<file path="config.mk">
export PLATFORM = asap7
export DESIGN_NAME = instruction_prefetch
export DESIGN_NICKNAME = d
export VERILOG_FILES = /design/src/rtl/instruction_prefetch.sv
export SDC_FILE = /design/constraint.sdc
export NUM_CORES = 1
export LEC_CHECK = 0
export BUFFER_PORTS_ARGS = -buffer_cell BUFx2_ASAP7_75t_R
export CAP_MARGIN = 20
export CORE_MARGIN = 1
export CORE_UTILIZATION = 29
export CORNER = BC
export CTS_CLUSTER_SIZE = 24
export DETAILED_ROUTE_END_ITERATION = 8
export GPL_ROUTABILITY_DRIVEN = 0
export PLACE_DENSITY = 0.49
export SLEW_MARGIN = 20
export SYNTH_ARGS = -nofsm -noshare
export SYNTH_HDL_FRONTEND = slang
export SYNTH_SLANG_ARGS = --single-unit
</file>
<file path="constraint.sdc">
# times in ps, capacitances in fF
create_clock -name clk_i -period 340 [get_ports clk_i]
set_clock_uncertainty 10 [all_clocks]
set_input_delay 34 -clock clk_i [delete_from_list [all_inputs] [get_ports clk_i]]
set_output_delay 34 -clock clk_i [all_outputs]
set_load 2 [all_outputs]
</file>
<file path="src/rtl/instruction_prefetch.sv">
// rtl/instruction_prefetch.sv - fetch stage with single-outstanding imem port and prefetch FIFO
//
// Owns the fetch PC, issues one imem request at a time, buffers returned words
// together with their PCs and presents them to decode with valid/ready.
// A redirect flushes the buffer and reloads the fetch PC. A request that is still
// waiting for its ack at that moment is finished in DISCARD and its data dropped.
//
// Ports:
//   clk_i, rst_i                  clock, synchronous active-high reset
//   redirect_i, redirect_pc_i     load new fetch PC (used as-is) and flush
//   imem_req_o, imem_addr_o       fetch request / address (held until ack)
//   imem_ack_i, imem_rdata_i      completion and read data (valid in ack cycle)
//   instr_valid_o, instr_ready_i  head-of-buffer handshake with decode
//   instruction_o, pc_out_o       head word and its PC (0 when empty)
module instruction_prefetch #(
    parameter int                    ADDR_WIDTH = 32,
    parameter int                    DATA_WIDTH = 32,
    parameter int                    DEPTH      = 4,
    parameter logic [ADDR_WIDTH-1:0] RESET_PC   = '0,
    parameter int                    PC_STEP    = 4
) (
    input  logic                  clk_i,
    input  logic                  rst_i,
    input  logic                  redirect_i,
    input  logic [ADDR_WIDTH-1:0] redirect_pc_i,
    output logic                  imem_req_o,
    output logic [ADDR_WIDTH-1:0] imem_addr_o,
    input  logic                  imem_ack_i,
    input  logic [DATA_WIDTH-1:0] imem_rdata_i,
    output logic                  instr_valid_o,
    input  logic                  instr_ready_i,
    output logic [DATA_WIDTH-1:0] instruction_o,
    output logic [ADDR_WIDTH-1:0] pc_out_o
);

    localparam int PTR_W = $clog2(DEPTH);
    localparam int CNT_W = PTR_W + 1;

    typedef enum logic {
        S_FETCH   = 1'b0,
        S_DISCARD = 1'b1
    } state_t;

    state_t                  state_q, state_d;
    logic [ADDR_WIDTH-1:0]   fetch_pc_q, fetch_pc_d;
    logic [ADDR_WIDTH-1:0]   stale_addr_q, stale_addr_d;
    logic [PTR_W-1:0]        wr_ptr_q, rd_ptr_q;
    logic [CNT_W-1:0]        count_q;
    logic [ADDR_WIDTH-1:0]   pc_mem_q   [DEPTH];
    logic [DATA_WIDTH-1:0]   data_mem_q [DEPTH];

    logic fifo_full;
    logic fifo_empty;
    logic done;
    logic push;
    logic pop;

    assign fifo_full  = (count_q == CNT_W'(DEPTH));
    assign fifo_empty = (count_q == '0);

    // Outputs are forced quiet during the reset cycle itself, since the
    // registered state only clears at the end of that cycle.
    // In FETCH the request is gated by free space; count can only grow through
    // an ack, so the request cannot drop while waiting.
    assign imem_req_o  = !rst_i && ((state_q == S_DISCARD) || !fifo_full);
    assign imem_addr_o = (state_q == S_DISCARD) ? stale_addr_q : fetch_pc_q;

    assign done = imem_req_o && imem_ack_i;
    assign push = (state_q == S_FETCH) && done && !redirect_i;

    assign instr_valid_o = !rst_i && !fifo_empty;
    assign instruction_o = instr_valid_o ? data_mem_q[rd_ptr_q] : '0;
    assign pc_out_o      = instr_valid_o ? pc_mem_q[rd_ptr_q]   : '0;

    assign pop = instr_valid_o && instr_ready_i && !redirect_i;

    always_comb begin
        state_d      = state_q;
        fetch_pc_d   = fetch_pc_q;
        stale_addr_d = stale_addr_q;
        case (state_q)
            S_FETCH: begin
                if (redirect_i) begin
                    fetch_pc_d = redirect_pc_i;
                    // Request still pending: keep it alive at the old address
                    // and throw its data away when it returns.
                    if (imem_req_o && !imem_ack_i) begin
                        state_d      = S_DISCARD;
                        stale_addr_d = fetch_pc_q;
                    end
                end else if (done) begin
                    fetch_pc_d = fetch_pc_q + ADDR_WIDTH'(PC_STEP);
                end
            end
            S_DISCARD: begin
                if (redirect_i) begin
                    fetch_pc_d = redirect_pc_i;
                end
                // The stale request ends on its ack even if another redirect
                // lands in that cycle; nothing else is outstanding afterwards.
                if (imem_ack_i) begin
                    state_d = S_FETCH;
                end
            end
            default: state_d = S_FETCH;
        endcase
    end

    always_ff @(posedge clk_i) begin
        if (rst_i) begin
            state_q      <= S_FETCH;
            fetch_pc_q   <= RESET_PC;
            stale_addr_q <= RESET_PC;
            wr_ptr_q     <= '0;
            rd_ptr_q     <= '0;
            count_q      <= '0;
        end else begin
            state_q      <= state_d;
            fetch_pc_q   <= fetch_pc_d;
            stale_addr_q <= stale_addr_d;
            if (redirect_i) begin
                wr_ptr_q <= '0;
                rd_ptr_q <= '0;
                count_q  <= '0;
            end else begin
                if (push) wr_ptr_q <= wr_ptr_q + PTR_W'(1);
                if (pop)  rd_ptr_q <= rd_ptr_q + PTR_W'(1);
                case ({push, pop})
                    2'b10:   count_q <= count_q + CNT_W'(1);
                    2'b01:   count_q <= count_q - CNT_W'(1);
                    default: count_q <= count_q;
                endcase
            end
        end
    end

    // Storage needs no reset: an entry is only read after it was written.
    always_ff @(posedge clk_i) begin
        if (push) begin
            pc_mem_q[wr_ptr_q]   <= fetch_pc_q;
            data_mem_q[wr_ptr_q] <= imem_rdata_i;
        end
    end

endmodule
</file>
==> reports/qor.yml <==
synthesis:
  avgSynthCellArea_um2: 0.125
  synth_top_area_cell: "DFFHQNx1"
  synth-seq-area-share: 0.410
  mappedNetlistNets: 1942
  synth.distinct_cells: 32
  ys_seq_elements: 330
  netlist_instances: 1873
  synthTopCellsByArea: "DFFHQNx1, NAND2x1, OA211x2"
  yosysWarnings: 1
  syn_area_um2: 235
  synth_top_area_frac: 0.410
clock_tree:
  clock_sink_count: 330
  ctsResizeCount: 0
  clk_pin_slew_ps: 14
  clk_latency_ps: 67
  cts_tree: "built"
  cts_root_buf: "BUFx8"
  h-tree-depth: 1
  clock_path_buffers: 3
  cts_buffers: 19
pwr:
  ir_drop_mv: 3.95
  p_leak_nw: 187
  p_per_area_nw_per_um2: 14000
route:
  ant_nets: 0
  routed_wl_um: 5620
  vias: 16900
  drtIter0Drc: 374
  first_pass_iters: 4
  wl_per_cell_um: 2.33
  drc: 0
  vias_per_cell: 7.01
sta:
  slew_viol_final: 0
  period_minus_slack_ps: 321
  setup_violations: 0
  timing.hold.ws_ps: 4.61
  final_hold_viol_count: 0
  slew-limit-headroom: 0.593
  fin_tns_setup_ps: 0
  fmax_mhz: 3120
  fin_crit_sh: 0.944
  rsz0062_at_grt: "no"
  worst_pin_slew_ps: 130
hold_path:
  worstHoldPathType: "input port to flip-flop"
placement:
  dp.cells: 2177
  hpwl_um: 3570
  port_buffers: 166
worst_setup_path:
  crit_fanout: 66
  startpoint_type: "flip-flop"
  arrival_ps: 277
  critPathKind: "flip-flop to primary output"
  endpoint_kind: "primary output"
  cp.required_ps: 296
global_routing:
  grt_overflow_total: 0
  grt_pass1_wl_um: 8500
  grt_max_degree: 67
  grt_pass1_vias: 15400
  grt_usage: 0.0709
finish:
  drive_gt1_frac: 0.450
  nets: 2203
  area_delta_synth_final_pct: 14.8
  stdcell_count: 2408
  antennaDiodeCount: 0
floorplan:
  start_util: 0.292
  fp.dieW_um: 30.5
  rows: 105
  core_um2: 805
  die_area_um2: 927
  boundaryPins: 167
  die_h_um: 30.5
outcome:
  status: "finished, final reports clean"
job:
  maxCapViolCount: 0
[power breakdown]
| group | switching [W] | leakage (nW) | internal [W] |
|---|---|---|---|
| sequential | 0.000161 | 51.7 | 0.00175 |
| combinational | 0.000274 | 128 | 0.000433 |
| clock | 0.000538 | 7.43 | 0.000609 |
[critical path, cell delays in order (launching register included)]
cell      delay [ps]
DFFHQNx3          65
BUFx24            31
OA211x2           44
OA21x2            18
BUFx2             15
[metal layers]
| layer | routed length, um | global-route usage |
|---|---|---|
| M6 | 0 | 0 |
| M4 | 415 | 0.0181 |
| M2 | 2580 | 0.184 |
| M3 | 2520 | 0.135 |
| M7 | 0 | 0 |
| M5 | 98 | 0.00850 |
[layout make-up]
class                           instances  area [um2]
Sequential cell                       330        96.3
Timing Repair Buffer                  414        32.5
Clock buffer                           29        7.41
Multi-Input combinational cell       1197         118
Fill cell                            3811         536
Clock inverter                          3       0.248
Tap cell                              263        7.67
Inverter                              172        7.54
[synthesized netlist by cell type (all sizes together)]
master and instances:
AOI211 7, AO221 1, OA22 1, AND2 145, NOR2 73, OR2 4
OR4 19, AO32 4, DFFHQN 330, XOR2 1, AOI22 1, AO21 150
AOI21 80, OA21 180, OR3 31, OR5 5, INV 172, AO211 1
AND3 8, OA211 172, NOR3 4, OA31 2, BUF 174, AOI221 1
AND4 7, XNOR2 5, NAND2 283, AO22 8, OAI21 4
[stage by stage]
step           total power (W)  utilization  cell area, um2  setup slack, ps
6_report               0.00376        0.335             270             19.1
4_1_cts                0.00379        0.334             269             24.2
3_3_place_gp           0.00258        0.307             247             47.5
3_5_place_dp           0.00258        0.307             247             43.1
2_1_floorplan          0.00248            -             235             93.9
5_1_grt                0.00387        0.335             270             10.8
[registers in the layout, summed over array words and instances, names as in the netlist, named ones only]
signal        flops
count_q           3
data_mem_q      128
fetch_pc_q       32
pc_mem_q        128
rd_ptr_q          2
stale_addr_q     32
state_q           1
wr_ptr_q          2
[what timing repair did]
item | in CTS | in global routing
hold endpoints to repair | 161 | 1
endpoints found under the setup margin | 0 | 5
setup buffers | 0 | 4
hold buffers | 194 | 1
[layout by cell type (no fill, tap or decap), drive strengths merged]
master / Yosys / routed
BUF: 174 / 443
OA21: 180 / 180
AOI22: 1 / 1
INV: 172 / 175
OR4: 19 / 19
AO211: 1 / 1
OA31: 2 / 2
NOR2: 73 / 73
AOI221: 1 / 1
OR5: 5 / 5
OA211: 172 / 172
NAND2: 283 / 283
AND3: 8 / 8
AOI21: 80 / 80
DFFHQN: 330 / 330
AO221: 1 / 1
XOR2: 1 / 1
OR3: 31 / 31
AOI211: 7 / 7
AO22: 8 / 8
AO32: 4 / 4
OAI21: 4 / 4
XNOR2: 5 / 5
NOR3: 4 / 4
AND2: 145 / 145
OR2: 4 / 4
AO21: 150 / 150
OA22: 1 / 1
AND4: 7 / 7
[cells by family (layout without fill, tap and decap cells)]
family	after synthesis	after routing	synth area share
AND/OR/NAND/NOR	579	579	0.219
buffers and inverters	346	618	0.0882
XOR/XNOR	6	6	0.00410
AO/OA/AOI/OAI	612	612	0.279
flip-flops	330	330	0.410
[worst paths after layout]
kind / startpoint / to / slack [ps] / depth (start not counted)
worst min register to register: pc_mem_q[1][4] / pc_mem_q[1][4] / 27 / 1
worst max-delay path: flip-flop / instruction_o[8] / 19 / 4
worst max register to register: fetch_pc_q[8] / fetch_pc_q[29] / 33 / 8
worst min-delay path: redirect_i / fetch_pc_q[2] / 5 / 4
Power figures use the tool's default switching activity.
